[src/rtl/mem_seq_pkg.sv]
// Shared types and helpers for the byte-serial memory access sequencer.
package mem_seq_pkg;

  typedef enum logic [1:0] {
    IDLE  = 2'd0,
    ISSUE = 2'd1,
    LAST  = 2'd2,
    ACK   = 2'd3
  } state_t;

  localparam logic [1:0] SZ_BYTE = 2'b00;
  localparam logic [1:0] SZ_HALF = 2'b01;
  localparam logic [1:0] SZ_WORD = 2'b10;

  function automatic logic [2:0] byte_count(input logic is_fetch, input logic [1:0] size);
    logic [2:0] n;
    if (is_fetch) n = 3'd4;
    else begin
      case (size)
        SZ_BYTE: n = 3'd1;
        SZ_HALF: n = 3'd2;
        default: n = 3'd4;
      endcase
    end
    return n;
  endfunction

endpackage

[src/rtl/mem_access_sequencer_load_extender.sv]
// Right-justifies an N-byte big-endian read value (assembled from bit 31 down)
// and sign- or zero-extends it to 32 bits.
module load_extender
  import mem_seq_pkg::*;
(
  input  logic [31:0] raw,
  input  logic [1:0]  size,
  input  logic        is_signed,
  output logic [31:0] ext
);

  always_comb begin
    ext = raw;
    case (size)
      SZ_BYTE: ext = {{24{is_signed & raw[31]}}, raw[31:24]};
      SZ_HALF: ext = {{16{is_signed & raw[31]}}, raw[31:16]};
      default: ext = raw;
    endcase
  end

endmodule

[src/rtl/mem_access_sequencer.sv]
// Serialises instruction fetches and load/store accesses onto one byte-wide memory.
// Build option: define ALIGN_CHECK_EN to fault misaligned requests instead of serving them.
//
// state | meaning
// IDLE  | sample requests, data has priority over fetch
// ISSUE | one memory byte access per cycle, cnt = 0..N-1
// LAST  | capture the final read byte (reads only)
// ACK   | one-cycle completion pulse
module mem_access_sequencer
  import mem_seq_pkg::*;
#(
  parameter int ADDR_W = 9
) (
  input  logic              Clk,
  input  logic              reset,
  input  logic              if_req,
  input  logic [31:0]       if_addr,
  output logic              if_ack,
  output logic [31:0]       if_instr,
  output logic              pc_write,
  input  logic              d_req,
  input  logic              d_we,
  input  logic [1:0]        d_size,
  input  logic              d_signed,
  input  logic [31:0]       d_addr,
  input  logic [31:0]       d_wdata,
  output logic              d_ack,
  output logic [31:0]       d_rdata,
  output logic              addr_fault,
  output logic              busy,
  output logic              mem_en,
  output logic              mem_we,
  output logic [ADDR_W-1:0] mem_addr,
  output logic [7:0]        mem_wdata,
  input  logic [7:0]        mem_rdata
);

  state_t            state, state_nx;
  logic              is_fetch_q, we_q, signed_q, fault_q;
  logic [1:0]        size_q, cnt;
  logic [2:0]        n_q;
  logic [ADDR_W-1:0] addr_q;
  logic [31:0]       wdata_q, ext_c;
  logic [3:0][7:0]   rbuf, asm_c, wshift;
  logic              accept, misalign_c, last_issue, issue_act;
  logic [1:0]        sel_size, sel_lo;
  logic              unused_addr_hi;

  assign unused_addr_hi = ^{d_addr[31:ADDR_W], if_addr[31:ADDR_W]};

  assign accept     = (state == IDLE) && (d_req || if_req);
  assign sel_size   = d_req ? d_size : SZ_WORD;
  assign sel_lo     = d_req ? d_addr[1:0] : if_addr[1:0];
  assign last_issue = ({1'b0, cnt} == (n_q - 3'd1));

`ifdef ALIGN_CHECK_EN
  always_comb begin
    misalign_c = 1'b0;
    case (sel_size)
      SZ_BYTE: misalign_c = 1'b0;
      SZ_HALF: misalign_c = sel_lo[0];
      default: misalign_c = |sel_lo;
    endcase
  end
`else
  assign misalign_c = 1'b0;
`endif

  always_ff @(posedge Clk) begin
    if (reset) state <= IDLE;
    else       state <= state_nx;
  end

  always_comb begin
    state_nx = state;
    case (state)
      IDLE:    if (d_req || if_req) state_nx = misalign_c ? ACK : ISSUE;
      ISSUE:   if (last_issue) state_nx = we_q ? ACK : LAST;
      LAST:    state_nx = ACK;
      ACK:     state_nx = IDLE;
      default: state_nx = IDLE;
    endcase
  end

  // Byte k of the access lands in rbuf[3-k]; each byte arrives one cycle after its issue.
  always_comb begin
    asm_c = rbuf;
    if (state == ISSUE && cnt != 2'd0 && !we_q)
      asm_c[2'd3 - (cnt - 2'd1)] = mem_rdata;
    else if (state == LAST)
      asm_c[2'd3 - cnt] = mem_rdata;
  end

  load_extender u_ext (
    .raw      (asm_c),
    .size     (size_q),
    .is_signed(signed_q),
    .ext      (ext_c)
  );

  always_ff @(posedge Clk) begin
    if (reset) begin
      is_fetch_q <= 1'b0;
      we_q       <= 1'b0;
      signed_q   <= 1'b0;
      fault_q    <= 1'b0;
      size_q     <= SZ_BYTE;
      n_q        <= 3'd0;
      cnt        <= 2'd0;
      addr_q     <= '0;
      wdata_q    <= '0;
      rbuf       <= '0;
      if_instr   <= '0;
      d_rdata    <= '0;
    end else begin
      case (state)
        IDLE: if (accept) begin
          is_fetch_q <= !d_req;
          we_q       <= d_req & d_we;
          signed_q   <= d_req & d_signed;
          size_q     <= sel_size;
          n_q        <= byte_count(!d_req, d_size);
          addr_q     <= d_req ? d_addr[ADDR_W-1:0] : if_addr[ADDR_W-1:0];
          wdata_q    <= d_wdata;
          fault_q    <= misalign_c;
          cnt        <= 2'd0;
          rbuf       <= '0;
          if (misalign_c) begin
            if (!d_req)     if_instr <= '0;
            else if (!d_we) d_rdata  <= '0;
          end
        end
        ISSUE: begin
          rbuf <= asm_c;
          if (!last_issue) cnt <= cnt + 2'd1;
        end
        LAST: begin
          if (is_fetch_q) if_instr <= ext_c;
          else            d_rdata  <= ext_c;
        end
        default: ;
      endcase
    end
  end

  always_comb begin
    case (n_q)
      3'd1:    wshift = {wdata_q[7:0], 24'h0};
      3'd2:    wshift = {wdata_q[15:0], 16'h0};
      default: wshift = wdata_q;
    endcase
  end

  // Strobes are gated by reset so an aborted store writes nothing in the reset cycle.
  assign issue_act  = (state == ISSUE) && !reset;
  assign mem_en     = issue_act;
  assign mem_we     = issue_act & we_q;
  assign mem_addr   = issue_act ? addr_q + ADDR_W'(cnt) : '0;
  assign mem_wdata  = mem_we ? wshift[2'd3 - cnt] : 8'h00;

  assign if_ack     = (state == ACK) &  is_fetch_q;
  assign d_ack      = (state == ACK) & !is_fetch_q;
  assign pc_write   = if_ack;
  assign addr_fault = (state == ACK) & fault_q;
  assign busy       = (state != IDLE);

endmodule

[config.mk]
export PLATFORM = ihp-sg13g2
export DESIGN_NAME = mem_access_sequencer
export DESIGN_NICKNAME = d
export VERILOG_FILES = /design/src/rtl/mem_seq_pkg.sv /design/src/rtl/mem_access_sequencer_load_extender.sv /design/src/rtl/mem_access_sequencer.sv
export SDC_FILE = /design/constraint.sdc
export NUM_CORES = 1
export LEC_CHECK = 0
export ABC_CLOCK_PERIOD_IN_PS = 2020
export BUFFER_PORTS_ARGS = -buffer_cell sg13g2_buf_2
export CAP_MARGIN = 20
export CORE_MARGIN = 20
export CORE_UTILIZATION = 50
export CTS_CLUSTER_DIAMETER = 40
export CTS_CLUSTER_SIZE = 8
export DETAILED_ROUTE_END_ITERATION = 10
export GPL_ROUTABILITY_DRIVEN = 1
export GPL_TIMING_DRIVEN = 1
export PLACE_DENSITY = 0.77
export SETUP_SLACK_MARGIN = 0.05
export SLEW_MARGIN = 30
export SYNTH_ARGS = -nofsm -noshare
export SYNTH_HDL_FRONTEND = slang
export SYNTH_HIERARCHICAL = 1
export SYNTH_SLANG_ARGS = --single-unit
[constraint.sdc]
create_clock -name Clk -period 2.02 [get_ports Clk]
set_clock_uncertainty 0.05 [all_clocks]
set_input_delay 0.101 -clock Clk [delete_from_list [all_inputs] [get_ports Clk]]
set_output_delay 0.101 -clock Clk [all_outputs]
set_load 0.01 [all_outputs]
# After elaboration in Yosys (flattened, before gate mapping)
# Index checks and enable logic that the tools add are counted.
[totals]
elab_cells = 94
output_inout_bits = 88
input_bits = 112
register_bits = 149
[classes]
magnitude_cmp = 4
muxes = 27
reduce_logical = 23
n_addsub = 6
eq_ne = 12
bitwise_logic = 7
[ops]
columns = ["operator", "n"]
rows = [
  ["32-bit one-hot mux with 2 select lines", 3],
  ["32-bit 2-to-1 mux", 3],
  ["32-bit bitwise mux", 2],
  ["8-bit demux with 2-bit select", 2],
  ["8-bit 2-to-1 mux", 4],
  ["9-bit 2-to-1 mux", 2],
  ["8-bit binary-select mux with 2-bit select", 1],
  ["2-bit 2-to-1 mux", 5],
  ["2-bit AND reduction", 5],
  ["9-bit by 2-bit adder with 9-bit output", 1],
  ["2-bit one-hot mux with 4 select lines", 1],
  ["1-bit bitwise AND", 6],
  ["2-bit by 1-bit == test with 1-bit output (second input constant)", 3],
  ["1-bit logical AND", 6],
  ["2-bit logical NOT", 3],
  ["2-bit by 3-bit < comparator with 1-bit output (second input constant)", 2],
  ["2-bit != test (second input constant)", 3],
  ["3-bit one-hot mux with 2 select lines", 1],
  ["2-bit nonzero test", 3],
  ["2-bit == test (second input constant)", 2],
  ["2-bit by 1-bit >= comparator with 1-bit output (second input constant)", 2],
  ["1-bit logical NOT", 4],
  ["2-bit one-hot mux with 2 select lines", 1],
  ["2-bit subtractor (first input constant)", 2],
  ["12 further kinds", 12],
]

# Longest topological paths before layout
# Gate-level depths: netlist (run 1).
[logic_depth]
depth_word = 10
ltp_mapped = 14
mapped_depth_nobuf = 9

# Cells and area by module
# Netlist (run 1), hierarchy kept.
[modules_own_cells]
columns = ["mod", "cells_per_inst", "n_inst", "seq_area_each_um2", "area_per_inst_um2"]
rows = [
  ["mem_access_sequencer", 817, 1, 7250.3, 13300.6],
  ["load_extender", 84, 1, 0.0, 943.2],
]

# Least setup slack after synthesis (run 1)
# No wires, ideal clock.
[synth_path]
kind = "flip-flop to flip-flop"
from = "register state[0]"
to = "register d_rdata[16]"
period_less_slack_ns = 1.536
path_stages_with_launch = 14
setup_time_ns = 0.126
n_path_buf = 4
arrival_time_ns = 1.360
slack_ns = 0.484
required_ns = 1.844
cell_sequence = "dfrbpq_1 -> buf_8 -> nor2b_2 -> nand3b_1 -> a21oi_2 -> buf_2 -> nand2_1 -> o21ai_1 -> nand3b_1 -> buf_4 -> buf_8 -> nand2_1 -> nand2_1 -> a21oi_1"
[synth_rtl]
columns = ["element", "line_no", "text"]
rows = [
  ["start: declaration", "mem_access_sequencer.sv:38", "state_t state, state_nx;"],
  ["start signal: assignment", "mem_access_sequencer.sv:71", "else state <= state_nx;"],
  ["end signal: assignment", "mem_access_sequencer.sv:139", "else d_rdata <= ext_c;"],
  ["end: declaration", "mem_access_sequencer.sv:28", "output logic [31:0] d_rdata,"],
]

# Worst setup path after layout (run 1)
[layout_path]
from = "register n_q[0]"
to = "output port mem_wdata[0]"
[layout_via]
elab_chain_cells = 5
word_cells_on_any_way = 6
cone_classes = "eq/ne (2); mux (4)"
[layout_rtl]
columns = ["element", "line_no", "text"]
rows = [
  ["start: declaration", "mem_access_sequencer.sv:41", "logic [2:0] n_q;"],
  ["start signal: assignment", "mem_access_sequencer.sv:122", "n_q <= byte_count(!d_req, d_size);"],
  ["3-bit by 2-bit == test with 1-bit output or 3-bit by 1-bit == test with 1-bit output (tied branches)", "mem_access_sequencer.sv:147", "case (n_q)"],
  ["32-bit one-hot mux with 2 select lines (*)", "mem_access_sequencer.sv:147", ""],
  ["8-bit binary-select mux with 2-bit select (*)", "mem_access_sequencer.sv:159", "assign mem_wdata = mem_we ? wshift[2'd3 - cnt] : 8'h00;"],
  ["8-bit 2-to-1 mux (implied by the code) (*)", "mem_access_sequencer.sv:159", ""],
  ["8-bit 2-to-1 mux (*)", "mem_access_sequencer.sv:159", ""],
  ["end: declaration", "mem_access_sequencer.sv:34", "output logic [7:0] mem_wdata,"],
]
# Mark *: on every way between the ends. The rest lies on a longest branch, timed or not. The select of a mux whose other input is x is not followed.

==> key figures, run 1 <==
Timing
  – Fin. max-slew vios: 0
  – Tmin final: roughly 1800 ps
  – Worst slew margin: 0.818
  – Final setup margin: around 180 ps
  – Max-fanout violation count: 1
  – Worst Tran Pin Value: about 460 ps
  – Final period utilization: 0.913
  – Fin Setup TNS: 0 ps
  – RSZ-0062 raised after global routing: no
  – Final setup vio count: 0
  – Fmax: 0.542 GHz
  – Final hold violation count: 0

Yosys
  – Most common flop cell mapped by yosys: dfrbpq_1
  – Mean post-synth cell area: roughly 16 µm²
  – Seq/Total Area, Yosys: 0.509
  – Synth top area share: 0.509
  – Leading area contributor after synthesis: dfrbpq_1
  – Yosys warning count: 4
  – Mapped Cells: around 900
  – Synth Cell Area: about 14000 µm²
  – Synth unique cells: 39
  – Seq cells post-synth: ~150
  – Synth area leaders: dfrbpq_1, nand2_1, a21oi_1

GRT
  – All-Layer GR Usage: 0.105
  – First-pass GRT wire length: ~52000 µm
  – Gr ovfl total: 0
  – Initial antenna violation count: 0
  – Vias in the first global route: between 7000 and 8000
  – Pin count of the biggest net entering global routing: 17

Setup path
  – Worst path arrival time: between 1500 and 2000 ps
  – Setup CP Type: reg2out
  – Crit start category: flip-flop
  – Crit. End Element: output port
  – Required @ worst endpoint: ~1900 ps
  – Flop-to-flop setup slack: about 190 ps
  – Worst-path fanout max: 8

Clock network
  – Clock slew seen by the registers of the worst setup and hold paths: ~30 ps
  – Clock Tree Buf Depth: 3
  – CTS HTree Levels: 5
  – Clock sinks: approximately 150
  – Root buf cell: buf_8
  – CTS tree: built
  – Clock latency on the worst-skew pair: about 370 ps
  – Clock buffer count from CTS: between 40 and 50

Final layout
  – # diodes: 0
  – Share of cells above drive strength 1: 0.173
  – Design area: ~19000 µm²
  – Nets: roughly 1500
  – Most common cell after layout, fill and taps aside: nand2_1
  – Area grow syn2layout: 35.6%
  – Most frequent cells in the layout: nand2_1, buf_2, dfrbpq_1, tiehi, a21oi_1

Placed design
  – Dpl cell area: about 17000 µm²
  – Routability Congestion: approximately 0.60
  – Hpwl dp: between 20000 and 25000 µm
  – Setup slack at placement: approximately 200 ps
  – Port Buffers: roughly 150

Route
  – Vias/cell: 5.67
  – Initial DRC Count: 448
  – DRT Wirelength: between 30000 and 40000 µm
  – DRC viols: 0
  – Post-route ant nets: 0
  – DR pass1 iterations: 5
  – Routed vias: 7658
  – DR WL/cell: 25.4 µm

Flow run
  – Max-cap violation count: 0

Floorplanning
  – I/O pin count: 200
  – Row cnt: 43
  – TAP cells: 0
  – Die footprint: approximately 44000 µm²
  – Initial core utilization: 0.520
  – Chip width: ~210 µm
  – Die Height: 209 µm
  – Total core area: approximately 27000 µm²

Run status
  – Failing checks: fanout limit
  – Run status: finished, violations left

Power and ir drop
  – PwrDens: 434 nW/µm²
  – Maximum vdd drop: roughly 12 mV
  – Lkg Pwr: 645 nW

Hold path
  – Hold Crit Class: in2reg
==> through the flow <==
step,std cells,utilization,hold WS (ps),power (mW)
floorplan,1048,-,150,4.68
global placement,1218,0.607,214,4.87
detailed placement,1218,0.607,215,4.89
CTS,1342,0.702,5.97,8.36
global route,1350,0.705,14.5,8.62
finish,1350,0.705,6.30,8.39
==> cell families (layout without fill, tap and decap cells) <==
family / Yosys count / in the layout / share of synthesized area
AO/OA/AOI/OAI: 198 / 198 / 0.135
XOR/XNOR: 10 / 10 / 0.0102
buffers and inverters: 112 / 414 / 0.0697
flip-flops: 148 / 148 / 0.509
multiplexers: 43 / 43 / 0.0583
other: 2 / 149 / 0.00102
AND/OR/NAND/NOR: 388 / 388 / 0.216
==> final timing paths <==
| check | startpoint | to | cells past startpoint |
|---|---|---|---|
| max | n_q[0]$_SDFFE_PP0P_ | mem_wdata[0] | 7 |
| min | reset | if_instr[28]$_SDFFE_PP0P_ | 3 |
| max reg2reg | state[1]$_SDFFE_PP0P_ | if_instr[13]$_SDFFE_PP0P_ | 11 |
| min reg2reg | rbuf[2]$_SDFFE_PP0P_ | rbuf[2]$_SDFFE_PP0P_ | 1 |
==> synth_stat cells, drive strengths merged (6+ instances only) <==
cell,instances
nor2b,10
nand2,246
a21o,19
a22oi,27
inv,32
nand2b,11
mux2,41
a21oi,120
and2,20
nor3,24
o21ai,31
nor2,45
nand3b,6
dfrbpq,148
buf,80
nand3,12
==> layer usage <==
metal | global-route usage | wire length, µm | vias up
Metal5 | 0 | 23 | -
Metal4 | 0.00309 | 1550 | 4
Metal3 | 0.160 | 14700 | 280
Metal2 | 0.268 | 18000 | 3507
Metal1 | - | - | 3867
==> layout make-up <==
class | count | area, µm²
Fill cell | 1239 | 8070
Sequential cell | 148 | 7250
Multi-Input combinational cell | 639 | 6000
Timing Repair Buffer | 321 | 3250
Clock buffer | 49 | 1500
Tie cell | 149 | 1080
Inverter | 32 | 176
Clock inverter | 12 | 65.3
==> flip-flops by register name (all words and copies together), names as in the netlist <==
name / count
d_rdata: 32
if_instr: 32
rbuf: 32
wdata_q: 32
addr_q: 9
cnt: 2
n_q: 2
size_q: 2
state: 2
is_fetch_q: 1
signed_q: 1
we_q: 1
==> power breakdown <==
| group | total (mW) | internal (mW) | switching (mW) |
|---|---|---|---|
| logic | 0.802 | 0.336 | 0.466 |
| clock network | 3.41 | 2.36 | 1.04 |
| registers | 4.18 | 4.12 | 0.0624 |
==> worst max-delay path, cell delays in order, from the launching register on <==
cell,delay (ps)
dfrbpq_1,190
buf_1,170
nand2b_1,130
a21oi_1,130
nor2b_1,310
a22oi_1,160
a21oi_1,120
buf_2,120
==> repair_timing <==
item                                   4_1_cts  5_1_grt
setup endpoints to repair                    0       24
resized for setup                            0        8
setup buffers                                0        8
hold buffers                                63        0
endpoints found under the hold margin       64        0
Note: power is estimated with default switching activity, not from simulation.
==> run 2, diff against run 1 <==
--- a/config.mk
+++ b/config.mk
@@ -5,17 +5,18 @@
 export SDC_FILE = /design/constraint.sdc
 export NUM_CORES = 1
 export LEC_CHECK = 0
+export ABC_AREA = 1
 export ABC_CLOCK_PERIOD_IN_PS = 2020
 export BUFFER_PORTS_ARGS = -buffer_cell sg13g2_buf_2
 export CAP_MARGIN = 20
 export CORE_MARGIN = 20
-export CORE_UTILIZATION = 50
+export CORE_UTILIZATION = 55
 export CTS_CLUSTER_DIAMETER = 40
 export CTS_CLUSTER_SIZE = 8
 export DETAILED_ROUTE_END_ITERATION = 10
 export GPL_ROUTABILITY_DRIVEN = 1
 export GPL_TIMING_DRIVEN = 1
-export PLACE_DENSITY = 0.77
+export PLACE_DENSITY = 0.83
 export SETUP_SLACK_MARGIN = 0.05
 export SLEW_MARGIN = 30
 export SYNTH_ARGS = -nofsm -noshare
==> key figures, run 2 <==
Run status
  – Run status: finished, violations left
  – Failing checks: fanout limit

Setup path
  – Crit. End Element: output port
  – Worst-path fanout max: 7 (-1)
  – CP delay by family, top: simple AND/OR/NAND/NOR gates
  – Crit start category: flip-flop
  – Buf/Inv on CP: 3 (+1)
  – Worst Setup SP: cnt[0]$_SDFFE_PP0P_
  – Most frequent CP cell: buf_2
  – Crit-path max cell delay: 220 ps (-90 ps)
  – Setup CP Type: reg2out
  – Critical-path top delay cell: dfrbpq_1
  – Reg2Reg Launch Point: state[0]$_SDFFE_PP0P_
  – Worst path arrival time: 1710 ps (+20 ps)
  – Required @ worst endpoint: 1870 ps (about the same)
  – Crit path cell chain: buf_2 -> nand2_2 -> o21ai_1 -> nand4_1 -> buf_2 -> nor3_2 -> nand2_2 -> nand2b_2 -> nor2b_2 -> buf_2

GRT
  – Vias in the first global route: 8092 (+7.5%)
  – Initial antenna violation count: 0 (unchanged)
  – Gr ovfl total: 0 (unchanged)
  – Pin count of the biggest net entering global routing: 17 (unchanged)
  – All-Layer GR Usage: 0.114 (+0.00914)
  – First-pass GRT wire length: 54500 µm (+4.4%)

Power and ir drop
  – Lkg Pwr: 536 nW (-17%)
  – PwrDens: 446 nW/µm² (+2.7%)
  – Maximum vdd drop: 23.0 mV (+98%)

Final layout
  – Nets: 1584 (+9.1%)
  – # diodes: 0 (unchanged)
  – Final Core Density: 0.760 (+0.0542)
  – Most frequent cells in the layout: inv_1, o21ai_1, buf_2, a21oi_1
  – Most common cell after layout, fill and taps aside: inv_1
  – Share of cells above drive strength 1: 0.155 (-0.0174)
  – Area grow syn2layout: 34.7%

Floorplanning
  – Total core area: 25800 µm² (-5.9%)
  – Row cnt: 42 (-2.3%)
  – Die footprint: 41000 µm² (-5.9%)
  – TAP cells: 0 (unchanged)
  – Die Height: 203 µm (-3.0%)
  – Initial core utilization: 0.564 (+0.0439)
  – I/O pin count: 200 (unchanged)
  – Chip width: 203 µm (-3.0%)

Flow run
  – Max-cap violation count: 0 (unchanged)

Yosys
  – Synth Cell Area: 14500 µm² (+2.0%)
  – Yosys warning count: 4 (unchanged)
  – Most common flop cell mapped by yosys: dfrbpq_1
  – Leading area contributor after synthesis: dfrbpq_1
  – Post-synth top cells: inv_1, o21ai_1, a21oi_1
  – Mean post-synth cell area: 14.1 µm² (-11%)
  – Synth area leaders: dfrbpq_1, o21ai_1, a21oi_1
  – Seq/Total Area, Yosys: 0.499 (-0.00996)
  – Seq cells post-synth: 148 (unchanged)
  – Top-count cell post-synth: inv_1
  – Synth top area share: 0.499 (-0.00996)
  – Mapped Cells: 1031 (+14%)
  – Synth unique cells: 30 (-23%)

Timing
  – Fin Setup TNS: 0 ps (unchanged)
  – RSZ-0062 raised after global routing: yes
  – Fin. max-slew vios: 0 (unchanged)
  – Final setup vio count: 0 (unchanged)
  – Tmin final: 1860 ps (+17.4 ps)
  – Final period utilization: 0.922 (+0.00860)
  – Worst Tran Pin Value: 394 ps (-62.2 ps)
  – Max-fanout violation count: 1 (unchanged)
  – Final hold violation count: 0 (unchanged)
  – Fmax: 0.537 GHz (-0.93%)
  – Worst slew margin: 0.843 (+0.0248)

Clock network
  – Clock buffer count from CTS: 49 (unchanged)
  – Clock Tree Buf Depth: 3 (unchanged)
  – Clock latency on the worst-skew pair: 360 ps (about the same)
  – Clock slew seen by the registers of the worst setup and hold paths: 20 ps (about the same)
  – CTS tree: built
  – Root buf cell: buf_8
  – Clock sinks: 148 (unchanged)
  – CTS HTree Levels: 5 (unchanged)

Route
  – Routed vias: 8378 (+9.4%)
  – DRT Wirelength: 35500 µm (+3.5%)
  – Metal4 wire length: 1990 µm (+28%)
  – DR WL/cell: 23.9 µm (-5.7%)
  – DR pass1 iterations: 5 (unchanged)
  – Initial DRC Count: 650 (+45%)
  – DRC viols: 0 (unchanged)
  – Vias/cell: 5.65 (-0.34%)
  – Post-route ant nets: 0 (unchanged)
  – Detail Route Metal3 WL: 14400 µm (-2.2%)
  – Routed length on Metal2: 19100 µm (+6.0%)

Placed design
  – Routability Congestion: 0.586 (-2.9%)
  – Hpwl dp: 25900 µm (+6.5%)
  – Port Buffers: 152 (unchanged)

Hold path
  – Hold Crit Class: in2reg
  – HP Start: reset
run 2: changes by cell type in the layout (fill, tap and decap cells not counted), moves of 35 or more:
| cell | delta |
|---|---|
| inv_1 | +134 |
| mux2_1 | -35 |
| nand2_1 | -157 |
| nand3_1 | +35 |
| nor2_1 | +46 |
| o21ai_1 | +132 |
run 2: what timing repair did:
action	CTS	global route
gates resized for setup	0	2
hold endpoints to repair	48	0
setup buffers	0	2
setup endpoints to repair	0	9
hold buffers	57	0
run 2: kinds of logic after synthesis:
group,after synthesis,share of synthesized area
AO/OA/AOI/OAI,367,0.237
XOR/XNOR,1,0.000999
buffers and inverters,245,0.114
flip-flops,148,0.499
other,2,0.000999
AND/OR/NAND/NOR,268,0.148
run 2: layout make-up:
cell class                 count  area, µm²
sequential                   148       7250
inverter                     171        942
timing repair buffer         317       3110
clock inverter                12       65.3
clock buffer                  49       1500
multi-input combinational    636       5620
tie                          149       1080
fill                        1077       6190
run 2: layer usage:
layer / global-route usage / share of wire
Metal5: 0 / 0.00062
Metal2: 0.303 / 0.54
Metal3: 0.164 / 0.41
Metal4: 0.00483 / 0.056
run 2: stage by stage:
stage / cells / setup WS (ps) / power (mW) / area (µm²) / hold slack [ps]
finish: 1482 / 158 / 8.73 / 19600 / 19.9
global route: 1482 / 9.43 / 9.01 / 19600 / 49.7
CTS: 1480 / 70.2 / 8.72 / 19500 / 7.16
detailed placement: 1362 / 250 / 5.25 / 17000 / 230
global placement: 1362 / 292 / 5.22 / 17000 / 226
floorplan: 1178 / 445 / 4.94 / 15600 / 174
run 2: final timing paths:
| check | to | slack, ps | cells after the start |
|---|---|---|---|
| setup / recovery | mem_addr[8] | 160 | 10 |
| hold reg to reg | d_rdata[11]$_SDFFE_PP0P_ | 240 | 2 |
| setup reg to reg | d_rdata[7]$_SDFFE_PP0P_ | 190 | 12 |
| hold / removal | cnt[0]$_SDFFE_PP0P_ | 20 | 4 |
run 2: worst min-delay path: stages:
cell and delay, ps:
buf_2 60, inv_1 130, o21ai_1 70, nor2_1 40
run 2: power breakdown:
part           internal (mW)  switching [mW]
combinational          0.358           0.639
sequential              4.25          0.0856
clock                   2.36            1.03
==> run 3, diff against run 2 <==
--- a/config.mk
+++ b/config.mk
@@ -9,14 +9,14 @@
 export ABC_CLOCK_PERIOD_IN_PS = 2020
 export BUFFER_PORTS_ARGS = -buffer_cell sg13g2_buf_2
 export CAP_MARGIN = 20
-export CORE_MARGIN = 20
+export CORE_MARGIN = 24
 export CORE_UTILIZATION = 55
 export CTS_CLUSTER_DIAMETER = 40
 export CTS_CLUSTER_SIZE = 8
 export DETAILED_ROUTE_END_ITERATION = 10
 export GPL_ROUTABILITY_DRIVEN = 1
 export GPL_TIMING_DRIVEN = 1
-export PLACE_DENSITY = 0.83
+export PLACE_DENSITY = 0.82
 export SETUP_SLACK_MARGIN = 0.05
 export SLEW_MARGIN = 30
 export SYNTH_ARGS = -nofsm -noshare
==> key figures, run 3 (synthesis gave the netlist of run 2 again) <==
Route
  – Initial DRC Count: 573 (-12%)
  – Vias/cell: 5.75 (+1.7%)
  – Detail Route Metal3 WL: 15300 µm (+6.4%)
  – DRC viols: 0 (unchanged)
  – Post-route ant nets: 0 (unchanged)
  – Metal4 wire length: 2100 µm (+5.6%)
  – Routed length on Metal2: 19700 µm (+3.3%)
  – DR WL/cell: 24.9 µm (+4.0%)
  – Routed vias: 8577 (+2.4%)
  – DR pass1 iterations: 5 (unchanged)
  – DRT Wirelength: 37100 µm (+4.7%)

GRT
  – First-pass GRT wire length: 56400 µm (+3.6%)
  – All-Layer GR Usage: 0.110 (-0.00403)
  – Gr ovfl total: 0 (unchanged)
  – Vias in the first global route: 8175 (+1.0%)
  – Initial antenna violation count: 0 (unchanged)
  – Pin count of the biggest net entering global routing: 17 (unchanged)

Placed design
  – Routability Congestion: 0.558 (-4.8%)
  – Port Buffers: 152 (unchanged)
  – Hpwl dp: 26600 µm (+2.6%)

Timing
  – Fmax: 0.530 GHz (-1.4%)
  – Final hold violation count: 0 (unchanged)
  – Fin Setup TNS: 0 ps (unchanged)
  – Final setup vio count: 0 (unchanged)
  – Tmin final: 1890 ps (+26.1 ps)
  – Worst Tran Pin Value: 463 ps (+69.2 ps)
  – Final period utilization: 0.935 (+0.0129)
  – Fin. max-slew vios: 0 (unchanged)
  – RSZ-0062 raised after global routing: no
  – Max-fanout violation count: 1 (unchanged)
  – Worst slew margin: 0.815 (-0.0276)

Clock network
  – Clock Tree Buf Depth: 3 (unchanged)
  – Clock latency on the worst-skew pair: 370 ps (about the same)
  – Clock buffer count from CTS: 49 (unchanged)
  – CTS tree: built
  – Clock slew seen by the registers of the worst setup and hold paths: 30 ps (about the same)
  – Root buf cell: buf_8
  – Clock sinks: 148 (unchanged)
  – CTS HTree Levels: 5 (unchanged)

Final layout
  – # diodes: 0 (unchanged)
  – Share of cells above drive strength 1: 0.158 (+0.00298)
  – Fill count: 1107 (+2.8%)
  – Area grow syn2layout: 35.9%
  – Final Core Density: 0.766 (+0.00669)
  – Nets: 1594 (+0.63%)
  – Most frequent cells in the layout: inv_1, o21ai_1, buf_2, a21oi_1, tiehi
  – Most common cell after layout, fill and taps aside: inv_1

Setup path
  – Setup CP Type: reg2out
  – Crit. End Element: output port
  – Crit start category: flip-flop
  – Worst-path fanout max: 7 (unchanged)
  – Required @ worst endpoint: 1870 ps (about the same)
  – Worst path arrival time: 1740 ps (+30 ps)

Floorplanning
  – Row cnt: 42 (unchanged)
  – Total core area: 25800 µm² (unchanged)
  – I/O pin count: 200 (unchanged)
  – Initial core utilization: 0.564 (unchanged)
  – TAP cells: 0 (unchanged)
  – Die Height: 211 µm (+3.9%)
  – Die footprint: 44300 µm² (+8.1%)
  – Chip width: 211 µm (+3.9%)

Flow run
  – Max-cap violation count: 0 (unchanged)

Power and ir drop
  – PwrDens: 445 nW/µm² (-0.30%)
  – Lkg Pwr: 524 nW (-2.2%)
  – Maximum vdd drop: 10.3 mV (-55%)

Run status
  – Failing checks: fanout limit
  – Run status: finished, violations left

Hold path
  – Hold Crit Class: in2reg
==> run 3: cell count changes in the layout (fill, tap and decap cells not counted), sizes merged <==
cell         change
buf              +8
dlygate4sd3      +2
==> run 3: critical path: stages, from the launching register on <==
cell      delay [ps]
dfrbpq_1         260
buf_2            150
nor2_1            60
o21ai_1          180
nand4_1          220
nor3_2           190
nand2_2           80
nand2b_2          40
nor2b_2           90
buf_2            100
==> run 3: layer usage <==
layer	vias up	share of wire	global-route usage
Metal3	407	0.41	0.160
Metal4	2	0.057	0.00344
Metal1	4266	-	-
Metal5	-	0.00027	0
Metal2	3902	0.53	0.291
==> run 3: timing repair <==
action	CTS	global route
setup buffers	0	13
hold buffers	59	0
hold endpoints to repair	50	0
setup endpoints to repair	0	16
resized for setup	0	12
==> run 3: path summary, 6_finish.rpt <==
kind                                               start                  endpoint  slack (ps)  cells after the start
worst max-delay path                 cnt[1]$_SDFFE_PP0P_               mem_addr[8]         130                      9
worst min-delay path                        mem_rdata[7]     rbuf[23]$_SDFFE_PP0P_          60                      4
worst max register to register     state[1]$_SDFFE_PP0P_  d_rdata[24]$_SDFFE_PP0P_         190                     13
worst min register to register  d_rdata[26]$_SDFFE_PP0P_  d_rdata[26]$_SDFFE_PP0P_         230                      2
==> run 3: final cells by class <==
type                       count  area [µm²]  share of cell area
clock buffer                  49        1500              0.0762
clock inverter                12        65.3             0.00331
sequential                   148        7250               0.367
tie                          149        1080              0.0548
timing repair buffer         327        3270               0.166
multi-input combinational    636        5620               0.285
inverter                     171         947              0.0480
==> run 3: per-stage QoR <==
stage	power [mW]	hold WS [ps]	instance area, µm²	setup WS [ps]	instances
finish	8.78	58.0	19700	132	1492
global route	9.07	53.6	19700	33.7	1492
CTS	8.73	33.8	19600	65.1	1479
detailed placement	5.25	229	17000	252	1359
global placement	5.22	226	17000	297	1359
floorplan	4.94	174	15600	445	1178
==> run 3: power breakdown <==
group / switching (mW) / internal (mW) / total (mW)
Combinational: 0.654 / 0.376 / 1.03
Sequential: 0.0855 / 4.25 / 4.34
Clock: 1.05 / 2.36 / 3.41
Total: 1.79 / 6.99 / 8.78
